## src/rtl/float_pkg.sv

```systemverilog
// Shared types and constants for the float_align operand-alignment stage.
package float_pkg;

  localparam int N         = 24;
  localparam int EXP_W     = 8;
  localparam int OP_W      = N + EXP_W;
  localparam int VEC_W     = N + 2;
  localparam int SHIFT_CAP = N + 2;
  localparam int CNT_W     = $clog2(SHIFT_CAP + 1);

  localparam logic [EXP_W-1:0] EXP_ALL_ONES = '1;

  typedef enum logic [1:0] {
    ST_IDLE   = 2'd0,
    ST_UNPACK = 2'd1,
    ST_SHIFT  = 2'd2,
    ST_DONE   = 2'd3
  } state_t;

  typedef struct packed {
    logic             sign;
    logic [EXP_W-1:0] exp;
    logic [N-1:0]     mant;
  } unpacked_t;

  // Denormals get hidden bit 0 and effective exponent 1.
  function automatic unpacked_t unpack(input logic [OP_W-1:0] op);
    unpacked_t u;
    u.sign = op[OP_W-1];
    u.exp  = (op[OP_W-2 -: EXP_W] == '0) ? EXP_W'(1) : op[OP_W-2 -: EXP_W];
    u.mant = {op[OP_W-2 -: EXP_W] != '0, op[N-2:0]};
    return u;
  endfunction

endpackage

```

## src/rtl/float_sticky_shifter.sv

```systemverilog
// {mant, G, R, S} right-shifter with shift count; serial by default,
// single-cycle barrel form when FLOAT_ALIGN_BARREL_EN is defined.
module float_sticky_shifter
  import float_pkg::*;
(
  input  logic             i_clk,
  input  logic             i_rst_n,
  input  logic             i_load,
  input  logic             i_shift,
  input  logic [N-1:0]     i_mant,
  input  logic [CNT_W-1:0] i_count,
  output logic [N-1:0]     o_mant,
  output logic             o_g,
  output logic             o_r,
  output logic             o_s,
  output logic             o_last
);

  logic [VEC_W-1:0] r_vec;
  logic             r_s;
  logic [CNT_W-1:0] r_count;

`ifdef FLOAT_ALIGN_BARREL_EN
  logic [VEC_W-1:0] w_lost;

  // Bits that fall off the bottom of {mant, G, R} feed the sticky bit.
  assign w_lost = r_vec & ~({VEC_W{1'b1}} << r_count);
  assign o_last = 1'b1;

  always_ff @(posedge i_clk or negedge i_rst_n) begin
    if (!i_rst_n) begin
      r_vec   <= '0;
      r_s     <= 1'b0;
      r_count <= '0;
    end else if (i_load) begin
      r_vec   <= {i_mant, 2'b00};
      r_s     <= 1'b0;
      r_count <= i_count;
    end else if (i_shift) begin
      r_vec   <= r_vec >> r_count;
      r_s     <= r_s | (|w_lost);
      r_count <= '0;
    end
  end
`else
  assign o_last = (r_count == CNT_W'(1));

  always_ff @(posedge i_clk or negedge i_rst_n) begin
    if (!i_rst_n) begin
      r_vec   <= '0;
      r_s     <= 1'b0;
      r_count <= '0;
    end else if (i_load) begin
      r_vec   <= {i_mant, 2'b00};
      r_s     <= 1'b0;
      r_count <= i_count;
    end else if (i_shift) begin
      r_vec   <= r_vec >> 1;
      r_s     <= r_s | r_vec[0];
      r_count <= r_count - 1'b1;
    end
  end
`endif

  assign o_mant = r_vec[VEC_W-1:2];
  assign o_g    = r_vec[1];
  assign o_r    = r_vec[0];
  assign o_s    = r_s;

endmodule

```

## src/rtl/float_align.sv

```systemverilog
// FP adder front end: unpack, order by magnitude, align smaller mantissa with G/R/S.
// Build option FLOAT_ALIGN_BARREL_EN selects a one-cycle barrel shift instead of serial.
module float_align
  import float_pkg::*;
(
  input  logic              i_clk,
  input  logic              i_rst_n,
  input  logic [OP_W-1:0]   i_op_a,
  input  logic [OP_W-1:0]   i_op_b,
  input  logic              i_sub,
  input  logic              i_valid,
  output logic              o_ready,
  input  logic              i_out_ready,
  output logic              o_valid,
  output logic [N-1:0]      o_mant_big,
  output logic [N-1:0]      o_mant_small,
  output logic              o_g,
  output logic              o_r,
  output logic              o_s,
  output logic [EXP_W-1:0]  o_common_exp,
  output logic              o_sign_big,
  output logic              o_eff_sub,
  output logic              o_exp_no_dif,
  output logic              o_mant_no_dif,
  output logic              o_is_nan,
  output logic              o_is_inf,
  output logic [1:0]        o_state
);

  // Handshake: input moves when i_valid && o_ready (IDLE only), result moves
  // when o_valid && i_out_ready (DONE only); result fields hold until then.
  state_t            r_state, w_state_nxt;
  logic              r_ready;
  logic [OP_W-1:0]   r_op_a, r_op_b;
  logic              r_sub;
  logic [N-1:0]      r_mant_big;
  logic [EXP_W-1:0]  r_common_exp;
  logic              r_sign_big, r_eff_sub, r_exp_no_dif, r_mant_no_dif, r_is_nan, r_is_inf;

  unpacked_t         w_a, w_b;
  logic              w_b_big, w_sign_b_eff, w_big_sign, w_eff_sub;
  logic [EXP_W-1:0]  w_big_exp, w_small_exp;
  logic [N-1:0]      w_big_mant, w_small_mant;
  logic [EXP_W:0]    w_diff;
  logic [CNT_W-1:0]  w_count;
  logic              w_a_ones, w_b_ones, w_a_frac_nz, w_b_frac_nz;
  logic              w_is_nan, w_is_inf, w_special, w_last;

  assign w_a          = unpack(r_op_a);
  assign w_b          = unpack(r_op_b);
  assign w_b_big      = {w_b.exp, w_b.mant} > {w_a.exp, w_a.mant};
  assign w_big_exp    = w_b_big ? w_b.exp  : w_a.exp;
  assign w_big_mant   = w_b_big ? w_b.mant : w_a.mant;
  assign w_small_exp  = w_b_big ? w_a.exp  : w_b.exp;
  assign w_small_mant = w_b_big ? w_a.mant : w_b.mant;

  // B's sign is taken as it enters the sum, i.e. flipped for subtraction.
  assign w_sign_b_eff = w_b.sign ^ r_sub;
  assign w_big_sign   = w_b_big ? w_sign_b_eff : w_a.sign;
  assign w_eff_sub    = w_a.sign ^ w_b.sign ^ r_sub;

  assign w_diff  = {1'b0, w_big_exp} - {1'b0, w_small_exp};
  assign w_count = (w_diff > (EXP_W+1)'(SHIFT_CAP)) ? CNT_W'(SHIFT_CAP) : w_diff[CNT_W-1:0];

  assign w_a_ones    = (r_op_a[OP_W-2 -: EXP_W] == EXP_ALL_ONES);
  assign w_b_ones    = (r_op_b[OP_W-2 -: EXP_W] == EXP_ALL_ONES);
  assign w_a_frac_nz = |r_op_a[N-2:0];
  assign w_b_frac_nz = |r_op_b[N-2:0];
  assign w_special   = w_a_ones | w_b_ones;
  assign w_is_nan    = (w_a_ones & w_a_frac_nz) | (w_b_ones & w_b_frac_nz) |
                       (w_a_ones & w_b_ones & ~w_a_frac_nz & ~w_b_frac_nz & w_eff_sub);
  assign w_is_inf    = ~w_is_nan & ((w_a_ones & ~w_a_frac_nz) | (w_b_ones & ~w_b_frac_nz));

  always_comb begin
    w_state_nxt = r_state;
    case (r_state)
      ST_IDLE:   if (i_valid && r_ready) w_state_nxt = ST_UNPACK;
      ST_UNPACK: w_state_nxt = (w_special || w_count == '0) ? ST_DONE : ST_SHIFT;
      ST_SHIFT:  if (w_last) w_state_nxt = ST_DONE;
      ST_DONE:   if (i_out_ready) w_state_nxt = ST_IDLE;
      default:   w_state_nxt = ST_IDLE;
    endcase
  end

  always_ff @(posedge i_clk or negedge i_rst_n) begin
    if (!i_rst_n) begin
      r_state <= ST_IDLE;
      r_ready <= 1'b0;
      r_op_a  <= '0;
      r_op_b  <= '0;
      r_sub   <= 1'b0;
    end else begin
      r_state <= w_state_nxt;
      r_ready <= (w_state_nxt == ST_IDLE);
      if (r_state == ST_IDLE && i_valid && r_ready) begin
        r_op_a <= i_op_a;
        r_op_b <= i_op_b;
        r_sub  <= i_sub;
      end
    end
  end

  always_ff @(posedge i_clk or negedge i_rst_n) begin
    if (!i_rst_n) begin
      r_mant_big    <= '0;
      r_common_exp  <= '0;
      r_sign_big    <= 1'b0;
      r_eff_sub     <= 1'b0;
      r_exp_no_dif  <= 1'b0;
      r_mant_no_dif <= 1'b0;
      r_is_nan      <= 1'b0;
      r_is_inf      <= 1'b0;
    end else if (r_state == ST_UNPACK) begin
      r_mant_big    <= w_big_mant;
      r_common_exp  <= w_big_exp;
      r_sign_big    <= w_big_sign;
      r_eff_sub     <= w_eff_sub;
      r_exp_no_dif  <= (w_a.exp == w_b.exp);
      r_mant_no_dif <= (w_a.mant == w_b.mant);
      r_is_nan      <= w_is_nan;
      r_is_inf      <= w_is_inf;
    end
  end

  float_sticky_shifter u_shifter (
    .i_clk   (i_clk),
    .i_rst_n (i_rst_n),
    .i_load  (r_state == ST_UNPACK),
    .i_shift (r_state == ST_SHIFT),
    .i_mant  (w_small_mant),
    .i_count (w_count),
    .o_mant  (o_mant_small),
    .o_g     (o_g),
    .o_r     (o_r),
    .o_s     (o_s),
    .o_last  (w_last)
  );

  assign o_ready       = r_ready;
  assign o_valid       = (r_state == ST_DONE);
  assign o_mant_big    = r_mant_big;
  assign o_common_exp  = r_common_exp;
  assign o_sign_big    = r_sign_big;
  assign o_eff_sub     = r_eff_sub;
  assign o_exp_no_dif  = r_exp_no_dif;
  assign o_mant_no_dif = r_mant_no_dif;
  assign o_is_nan      = r_is_nan;
  assign o_is_inf      = r_is_inf;
  assign o_state       = r_state;

endmodule

```

## config.mk

```make
export PLATFORM = asap7
export DESIGN_NAME = float_align
export DESIGN_NICKNAME = d
export VERILOG_FILES = /design/src/rtl/float_pkg.sv /design/src/rtl/float_sticky_shifter.sv /design/src/rtl/float_align.sv
export SDC_FILE = /design/constraint.sdc
export NUM_CORES = 1
export LEC_CHECK = 0
export BUFFER_PORTS_ARGS = -buffer_cell BUFx2_ASAP7_75t_R
export CAP_MARGIN = 20
export CORE_ASPECT_RATIO = 1.1
export CORE_MARGIN = 1.5
export CORE_UTILIZATION = 50
export CORNER = TC
export CTS_BUF_LIST = BUFx4_ASAP7_75t_R
export CTS_CLUSTER_DIAMETER = 40
export CTS_CLUSTER_SIZE = 10
export DETAILED_ROUTE_END_ITERATION = 6
export HOLD_SLACK_MARGIN = 3.0
export PLACE_DENSITY_LB_ADDON = 0.25
export SETUP_SLACK_MARGIN = 15.0
export SYNTH_ARGS = -nofsm -noshare
export SYNTH_HDL_FRONTEND = slang
export SYNTH_SLANG_ARGS = --single-unit
```

## constraint.sdc

```tcl
# times in ps, capacitances in fF
create_clock -name i_clk -period 790 [get_ports i_clk]
set_input_delay 79 -clock i_clk [delete_from_list [all_inputs] [get_ports i_clk]]
set_output_delay 79 -clock i_clk [all_outputs]
set_load 1 [all_outputs]
```

==> results of run 1 <==
-- final cells by class --
type / instances / area (um2)
fill: 1424 / 105
multi-input combinational: 592 / 62.2
sequential: 138 / 52.3
timing repair buffer: 145 / 10.8
tie: 138 / 6.04
inverter: 136 / 5.95
tap: 122 / 3.56
clock buffer: 17 / 1.74
clock inverter: 14 / 1.01
-- per-stage QoR --
stage	instance area (um2)	hold WS, ps	worst slack, ps	std cells	utilization
final	144	17.6	136	1302	0.576
after global routing	144	10.4	123	1302	0.576
after CTS	144	14.4	142	1302	0.576
after detailed placement	141	59.0	143	1271	0.565
after global placement	141	58.5	147	1271	0.565
after floorplan	132	54.8	272	1076	-
-- flip-flops by register name (all words and copies together) (netlist names), 2 cells and up --
| name | flops |
|---|---|
| r_op_a | 32 |
| r_op_b | 32 |
| u_shifter.r_vec | 26 |
| o_mant_big | 24 |
| o_common_exp | 8 |
| u_shifter.r_count | 5 |
| o_state | 2 |
-- kinds of logic (layout without fill, tap and decap cells) --
logic type | after synthesis | count (layout) | synth area share
compound gates | 309 | 309 | 0.267
xor+xnor | 27 | 27 | 0.0345
fa+ha+maj | 11 | 11 | 0.0114
buf+inv | 208 | 312 | 0.0918
flops | 138 | 138 | 0.415
other cells | 1 | 138 | 0.000347
simple gates | 245 | 245 | 0.180
-- cells in the mapped netlist (2+ instances only) --
library cell / instances / area share
NOR3x1: 2 / 0.0025
AO31x2: 2 / 0.0037
AOI22x1: 7 / 0.0081
AO21x1: 151 / 0.10
AO221x1: 20 / 0.023
NOR2x1: 75 / 0.052
OA21x2: 15 / 0.012
AO211x2: 2 / 0.0037
AND5x1: 8 / 0.0074
DFFASRHQNx1: 138 / 0.41
AOI221x1: 6 / 0.0097
OR5x1: 4 / 0.0037
XNOR2x2: 13 / 0.017
NAND2x1: 51 / 0.035
BUFx4f: 3 / 0.0028
OR2x2: 13 / 0.0090
AND2x2: 21 / 0.015
MAJx2: 11 / 0.011
AO22x1: 8 / 0.0083
OR4x1: 9 / 0.0073
AND3x1: 18 / 0.012
BUFx6f: 3 / 0.0035
XOR2x2: 13 / 0.017
AND4x1: 12 / 0.0097
AO32x1: 5 / 0.0046
AOI211x1: 2 / 0.0028
BUFx3: 2 / 0.0014
OAI21x1: 10 / 0.0092
BUFx2: 64 / 0.037
AOI21x1: 12 / 0.011
INVx1: 136 / 0.047
AND4x2: 2 / 0.0018
OR3x1: 23 / 0.016
NAND3x1: 4 / 0.0051
OA211x2: 64 / 0.059
-- worst max-delay path, stage by stage (launching register included) --
cell	delay, ps
DFFASRHQNx1	95
AND4x2	53
AOI21x1	21
AO222x2	46
AO32x1	35
OR4x1	45
OR3x2	89
AND2x2	80
AO32x1	41
OR4x1	38
AO21x2	31
OR4x1	37
AO32x1	31
-- cells in the final DEF (no fill, tap or decap), drive strengths merged, types with 4 or more instances in the layout --
cell,instances
XNOR2,14
NOR2,75
NAND2,52
AO221,20
DFFASRHQN,138
AOI22,7
AND2,21
INV,150
AND5,8
AND3,19
OAI21,10
OR3,24
AO32,5
AOI221,6
OR2,13
AO21,152
TIEHI,138
AO22,8
AND4,14
OA211,64
AOI21,12
OA21,15
OR5,4
BUF,162
XOR2,13
NAND3,4
MAJ,11
OR4,9
-- worst paths after layout --
kind	to	slack (ps)	cells after the start
max	u_shifter.r_count[1]	136	12
min	u_shifter.r_count[4]	18	1
max reg2reg	u_shifter.r_count[1]	136	12
min reg2reg	o_is_nan	58	1
max in group asynchronous	r_op_a[13]	641	2
min in group i_clk	r_op_b[6]	18	2
-- per-layer routing --
layer / part of all wire / up-vias / global-route usage
M7: 0 / - / 0
M6: 0 / 0 / 0
M5: 0.032 / 0 / 0.0254
M4: 0.14 / 96 / 0.0353
M3: 0.46 / 733 / 0.185
M2: 0.38 / 5282 / 0.251
M1: - / 3541 / -
==> impl_metrics.env, run 1 <==
export IMPL_seq_area_frac_synth=0.415
export IMPL_synth_cell_types=45
export IMPL_cts_root_buf="BUFx4"
export IMPL_hold_buffers=0
export IMPL_antenna_cells=0
export IMPL_drt_iter0_drc=326
export IMPL_post_cts_setup_buffers=0
export IMPL_clk_latency_ps=78
export IMPL_r2r_start="r_op_a[25]"
export IMPL_ys_flop_type="DFFASRHQNx1"
export IMPL_overflow=0
export IMPL_wl_m4_um=401
export IMPL_arrival_ps=725
export IMPL_slew_headroom=0.187
export IMPL_wl_m2_mm=1.12
export IMPL_cts_buffer_depth=2
export IMPL_drc=0
export IMPL_die_area_um2=357
export IMPL_hp_class="in2async"
export IMPL_status="complete, no violations"
export IMPL_cap_violations=0
export IMPL_nNetsFinal=1237
export IMPL_netlist_instances=939
export IMPL_cts_tree="done"
export IMPL_slew_viol_final=0
export IMPL_grt_start_max_net_pins=90
export IMPL_rsz0062_at_grt="false"
export IMPL_gp_congestion=0.575
export IMPL_fin_crit_ps=654
export IMPL_path_class="reg2reg"
export IMPL_ios=138
export IMPL_wl_per_cell_um=2.28
export IMPL_avgViaCountPerCell=7.41
export IMPL_fin_setup_tns_ps=0
export IMPL_async_reset_ff_frac=1.00
export IMPL_start_kind="flop"
export IMPL_synth_cell_area_um2=126
export IMPL_first_global_vias=8456
export IMPL_wirelength_mm=2.97
export IMPL_drtAntennaViolNets=0
export IMPL_die_w_um=18.1
export IMPL_grt_first_pass_wirelength_mm=4.58
export IMPL_ys_ff_latch=138
export IMPL_finalHoldViolCount=0
export IMPL_fp_dieH_um=19.7
export IMPL_ctsResizeCount=0
export IMPL_finClkSkew_ps=6.33
export IMPL_cp_required_ps=861
export IMPL_cts_sinks=138
export IMPL_end_kind="flop"
export IMPL_worstSetupStartpoint="r_op_a[25]"
export IMPL_ys_warn_count=1
export IMPL_dr_wl_m3_mm=1.35
export IMPL_initial_core_util=0.506
export IMPL_rows=61
export IMPL_clk_pin_slew_worst_paths_ps=26
export IMPL_coreArea_um2=249
export IMPL_cts_made_buffers=17
export IMPL_path_max_fanout=41
export IMPL_firstDrtPassIters=4
export IMPL_io_buffers=137
export IMPL_setup_viol=0
export IMPL_avgSynthCellArea_um2=0.134
export IMPL_fin_crit_sh=0.828
export IMPL_grtUsageTotal=0.100
export IMPL_dpl_hpwl_mm=2.16
export IMPL_drive_gt1_frac=0.287
export IMPL_cts_max_level=4
export IMPL_area_delta_synth_final_pct=13.8
export IMPL_vias=9652
export IMPL_worstMarginPinSlew_ps=260
export IMPL_max_freq_mhz=1530
Power of run 1 is not shown: default switching activity piles up to over one toggle a cycle in this logic, so the estimate is an artifact.
==> run 2: changes to the inputs <==
==> constraint.sdc (replaced) <==
# times in ps, capacitances in fF
create_clock -name i_clk -period 580 [get_ports i_clk]
set_input_delay 58 -clock i_clk [delete_from_list [all_inputs] [get_ports i_clk]]
set_output_delay 58 -clock i_clk [all_outputs]
set_load 1 [all_outputs]
==> run 2 against run 1 <==
Utilization is 3.6 points higher. Sequential cell count stayed put. Wire length is 2.6% higher. Clock skew is 0.88 ps higher. Global-route usage is 0.16 points higher. Register-to-register slack worse by 110 ps. Non-clock buffer count is 102 higher. Die area stayed put. First-iteration DRC count is 3.1% lower. Via count is 5.1% higher. Cell count is 7.9% higher. Worst hold slack worse by 7.1 ps.
==> impl_metrics.env, run 2 (synthesis gave the netlist of run 1 again) <==
export IMPL_status="complete, no violations"
export IMPL_grtUsageTotal=0.102
export IMPL_whs_ps=10.6
export IMPL_ff2ff_path_depth=13
export IMPL_grt_start_max_net_pins=91
export IMPL_io_buffers=137
export IMPL_start_kind="flop"
export IMPL_leakage_nw=99.8
export IMPL_ios=138
export IMPL_coreArea_um2=249
export IMPL_fin_setup_tns_ps=0
export IMPL_post_place_cells=1297
export IMPL_slew_headroom=0.268
export IMPL_avgViaCountPerCell=7.22
export IMPL_area_delta_synth_final_pct=21.0
export IMPL_finClkSkew_ps=7.20
export IMPL_fin_crit_ps=551
export IMPL_drt_iter0_drc=316
export IMPL_slew_viol_final=0
export IMPL_cap_violations=0
export IMPL_antenna_cells=0
export IMPL_reg_largest_list="r_op_a (32), r_op_b (32), u_shifter.r_vec (26)"
export IMPL_n_fill_cell=1354
export IMPL_initial_core_util=0.506
export IMPL_path_class="reg2reg"
export IMPL_rsz0062_at_grt="false"
export IMPL_first_global_vias=8831
export IMPL_nNetsFinal=1339
export IMPL_holdPathStages=3
export IMPL_arrival_ps=624
export IMPL_cp_required_ps=653
export IMPL_cts_max_level=4
export IMPL_ir_drop_mv=6.20
export IMPL_drc=0
export IMPL_layout_common_cells="203 x BUFx2, 151 x AO21x1, 138 x DFFASRHQNx1, 138 x TIEHIx1, 136 x INVx1"
export IMPL_hp_class="in2reg"
export IMPL_clk_latency_ps=80
export IMPL_overflow=0
export IMPL_setup_viol=0
export IMPL_wl_per_cell_um=2.17
export IMPL_firstDrtPassIters=4
export IMPL_max_freq_mhz=1820
export IMPL_layout_commonest_cell="BUFx2"
export IMPL_grt_first_pass_wirelength_mm=4.68
export IMPL_dpl_hpwl_mm=2.21
export IMPL_drive_gt1_frac=0.345
export IMPL_gp_congestion=0.565
export IMPL_path_max_fanout=12
export IMPL_final_instance_count_excl_fill=1405
export IMPL_rows=61
export IMPL_end_kind="flop"
export IMPL_die_area_um2=357
export IMPL_cellPowerDensity_mw_per_mm2=15300
export IMPL_fin_crit_sh=0.950
export IMPL_drtAntennaViolNets=0
export IMPL_cts_made_buffers=17
export IMPL_wirelength_mm=3.05
export IMPL_cts_buffer_depth=2
export IMPL_clk_pin_slew_worst_paths_ps=29
export IMPL_die_w_um=18.1
export IMPL_fp_dieH_um=19.7
export IMPL_vias=10145
export IMPL_worstMarginPinSlew_ps=234
export IMPL_cts_root_buf="BUFx4"
export IMPL_finalHoldViolCount=0
export IMPL_cts_tree="done"
export IMPL_cts_sinks=138
-- run 2: worst max-delay path, cell delays in order (launching register included) --
cell and delay, ps:
DFFASRHQNx1 80, AND4x1 43, AO21x1 34, OR2x2 39
AND2x2 29, AOI211x1 24, NOR2x1 34, BUFx3 38
AO21x1 24, AND4x1 43, XNOR2x2 42, OA211x2 39
OR4x1 39, AO32x1 31
-- run 2: path summary, 6_finish.rpt --
kind	start	to	slack, ps
max in group asynchronous	i_rst_n	r_op_a[10]	438
min	i_op_b[6]	r_op_b[6]	11
min in group asynchronous	i_rst_n	o_common_exp[2]	16
max reg2reg	r_op_b[25]	u_shifter.r_count[1]	29
max	r_op_b[25]	u_shifter.r_count[1]	29
min reg2reg	u_shifter.r_vec[25]	u_shifter.r_vec[24]	58
-- run 2: what timing repair did --
item                       4_1_cts  5_1_grt
hold endpoints to repair        66        3
setup endpoints to repair        3        5
gates resized for setup          0        1
hold buffers                    66        1
pin swaps                        0        1
setup buffers                    4        5
cloned                           0        0
-- run 2: final cells by class --
class / count / area (um2) / area share
tie: 138 / 6.04 / 0.0395
multi-input combinational: 592 / 62.2 / 0.408
sequential: 138 / 52.3 / 0.343
timing repair buffer: 247 / 18.9 / 0.124
clock inverter: 15 / 1.90 / 0.0124
clock buffer: 17 / 1.74 / 0.0114
inverter: 136 / 5.95 / 0.0390
tap: 122 / 3.56 / 0.0233
-- run 2: power by group --
part | leakage [nW] | total (mW) | switching [mW] | internal, mW
registers | 24.1 | 0.627 | 0.141 | 0.486
logic | 71.9 | 1.52 | 0.781 | 0.741
clock network | 3.81 | 0.191 | 0.124 | 0.0674
total | 99.8 | 2.34 | 1.05 | 1.29
-- run 2: stage by stage --
step	setup WS, ps	area [um2]	util	power [mW]
floorplan	61.8	132	-	1.88
global placement	21.5	143	0.575	2.10
detailed placement	16.7	143	0.575	2.11
CTS	19.0	152	0.610	2.31
global route	20.9	153	0.613	2.43
finish	29.2	153	0.613	2.34
-- run 2: metal layers --
metal  wire length [um]  global-route usage
M7                    0                   0
M6                    0                   0
M5                   95              0.0258
M4                  392              0.0288
M3                 1430               0.193
M2                 1120               0.255
Power figures use the tool's default switching activity.
==> run 3: changes to the inputs <==
--- a/config.mk
+++ b/config.mk
@@ -16,6 +16,7 @@
 export CTS_CLUSTER_SIZE = 10
 export DETAILED_ROUTE_END_ITERATION = 6
 export HOLD_SLACK_MARGIN = 3.0
+export MAX_ROUTING_LAYER = M5
 export PLACE_DENSITY_LB_ADDON = 0.25
 export SETUP_SLACK_MARGIN = 15.0
 export SYNTH_ARGS = -nofsm -noshare
==> run 3 against run 2 <==
Setup slack worse by 0.36 ps. Die area stayed put. Sequential power about the same. Highest routed layer unchanged. Combinational power about the same. Non-clock buffer count fell by 1. Clock power is essentially flat. Total power grew 0.26%. Clock skew rose by 0.55 ps. Critical path depth shrank 1. Largest cell class unchanged.
==> impl_metrics.env, run 3 (synthesis gave the netlist of run 1 again) <==
export IMPL_cts_root_buf="BUFx4"
export IMPL_drive_gt1_frac=0.344
export IMPL_die_area_um2=357
export IMPL_vias=10072
export IMPL_cts_tree="done"
export IMPL_critPathSlowestCell="DFFASRHQNx1"
export IMPL_post_place_cells=1297
export IMPL_cts_max_level=4
export IMPL_slew_viol_final=0
export IMPL_firstDrtPassIters=4
export IMPL_status="complete, no violations"
export IMPL_path_class="reg2reg"
export IMPL_layout_setup_ws_ps=28.8
export IMPL_cellPowerDensity_mw_per_mm2=15400
export IMPL_grt_first_pass_wirelength_mm=4.71
export IMPL_path_common_cell="OR4x1"
export IMPL_initial_core_util=0.506
export IMPL_post_place_ws_ps=16.4
export IMPL_cts_made_buffers=17
export IMPL_fin_crit_sh=0.950
export IMPL_p_total_mw=2.35
export IMPL_slew_headroom=0.285
export IMPL_cts_sinks=138
export IMPL_critical_path_buf_inv_count=0
export IMPL_path_max_fanout=12
export IMPL_fin_setup_tns_ps=0
export IMPL_cp_required_ps=638
export IMPL_leakage_nw=99.7
export IMPL_grtUsageTotal=0.134
export IMPL_area_delta_synth_final_pct=21.1
export IMPL_worstMarginPinSlew_ps=229
export IMPL_fin_crit_ps=551
export IMPL_overflow=0
export IMPL_ir_drop_mv=6.65
export IMPL_start_kind="flop"
export IMPL_layout_common_cells="203 x BUFx2, 151 x AO21x1, 138 x DFFASRHQNx1, 138 x TIEHIx1, 136 x INVx1"
export IMPL_clk_latency_ps=80
export IMPL_rows=61
export IMPL_crit_family="simple AND/OR/NAND/NOR gates"
export IMPL_dpl_hpwl_mm=2.22
export IMPL_wl_per_cell_um=2.17
export IMPL_avgViaCountPerCell=7.17
export IMPL_final_instance_count_excl_fill=1404
export IMPL_cap_violations=0
export IMPL_ios=138
export IMPL_die_w_um=18.1
export IMPL_reg_largest_list="r_op_a (32), r_op_b (32), u_shifter.r_vec (26)"
export IMPL_drt_iter0_drc=362
export IMPL_crit_path_max_incr_delay_ps=83
export IMPL_first_global_vias=8954
export IMPL_layout_commonest_cell="BUFx2"
export IMPL_final_area_um2=153
export IMPL_finClkSkew_ps=7.75
export IMPL_setup_viol=0
export IMPL_hp_class="in2reg"
export IMPL_drtAntennaViolNets=0
export IMPL_wirelength_mm=3.05
export IMPL_fp_dieH_um=19.7
export IMPL_path_cells="XNOR2x2 -> OA211x2 -> AO21x1 -> AO32x1 -> OR4x1 -> OR3x2 -> AND2x4 -> AO32x1 -> OR4x1 -> AO21x2 -> OR4x1 -> AOI21x1"
export IMPL_gp_congestion=0.615
export IMPL_rsz0062_at_grt="false"
export IMPL_arrival_ps=610
export IMPL_antenna_cells=0
export IMPL_nNetsFinal=1338
export IMPL_place_area_um2=143
export IMPL_end_kind="flop"
export IMPL_io_buffers=137
export IMPL_cts_buffer_depth=2
export IMPL_coreArea_um2=249
export IMPL_drc=0
export IMPL_finalHoldViolCount=0
export IMPL_clk_pin_slew_worst_paths_ps=29
export IMPL_grt_start_max_net_pins=91
export IMPL_max_freq_mhz=1810
## run 3: final timing paths
check | endpoint | startpoint | slack [ps] | cells past startpoint
max in group asynchronous | r_op_a[10] | i_rst_n | 438 | 3
min in group asynchronous | o_common_exp[2] | i_rst_n | 16 | 2
worst max register to register | u_shifter.r_count[0] | r_op_b[26] | 29 | 12
worst min register to register | o_is_nan | o_is_nan | 58 | 1
worst min-delay path | r_op_a[6] | i_op_a[6] | 11 | 3
worst max-delay path | u_shifter.r_count[0] | r_op_b[26] | 29 | 12
## run 3: area by class of cell
class / instances / area, um2
timing repair buffer: 246 / 18.8
clock buffer: 18 / 1.84
tap: 122 / 3.56
fill: 1345 / 96.3
sequential: 138 / 52.3
tie: 138 / 6.04
clock inverter: 14 / 2.03
inverter: 136 / 5.95
multi-input combinational: 592 / 62.2
## run 3: per-layer routing
layer / up-vias / global-route usage / routed length (um)
M3: 696 / 0.194 / 1450
M7: - / - / 0
M2: 5537 / 0.260 / 1180
M4: 95 / 0.0261 / 323
M6: 0 / - / 0
M5: 0 / 0.0263 / 98
M1: 3744 / - / -
## run 3: repair_timing
item,CTS,global route
hold endpoints to repair,66,4
setup endpoints to repair,3,5
hold buffers,66,1
resized for setup,0,1
setup buffers,2,6
pin swaps,0,1
## run 3: worst min-delay path: stages
cell    delay [ps]
BUFx2           15
BUFx2           17
AO21x1          19
## run 3: power breakdown
part	switching, mW	total, mW	internal, mW
Sequential	0.144	0.629	0.486
Clock	0.122	0.192	0.0698
Combinational	0.782	1.52	0.742
## run 3: per-stage QoR
step	hold slack, ps	utilization
finish	10.7	0.613
global route	4.53	0.613
CTS	7.89	0.611
detailed placement	59.7	0.575
global placement	58.9	0.575
floorplan	36.8	-
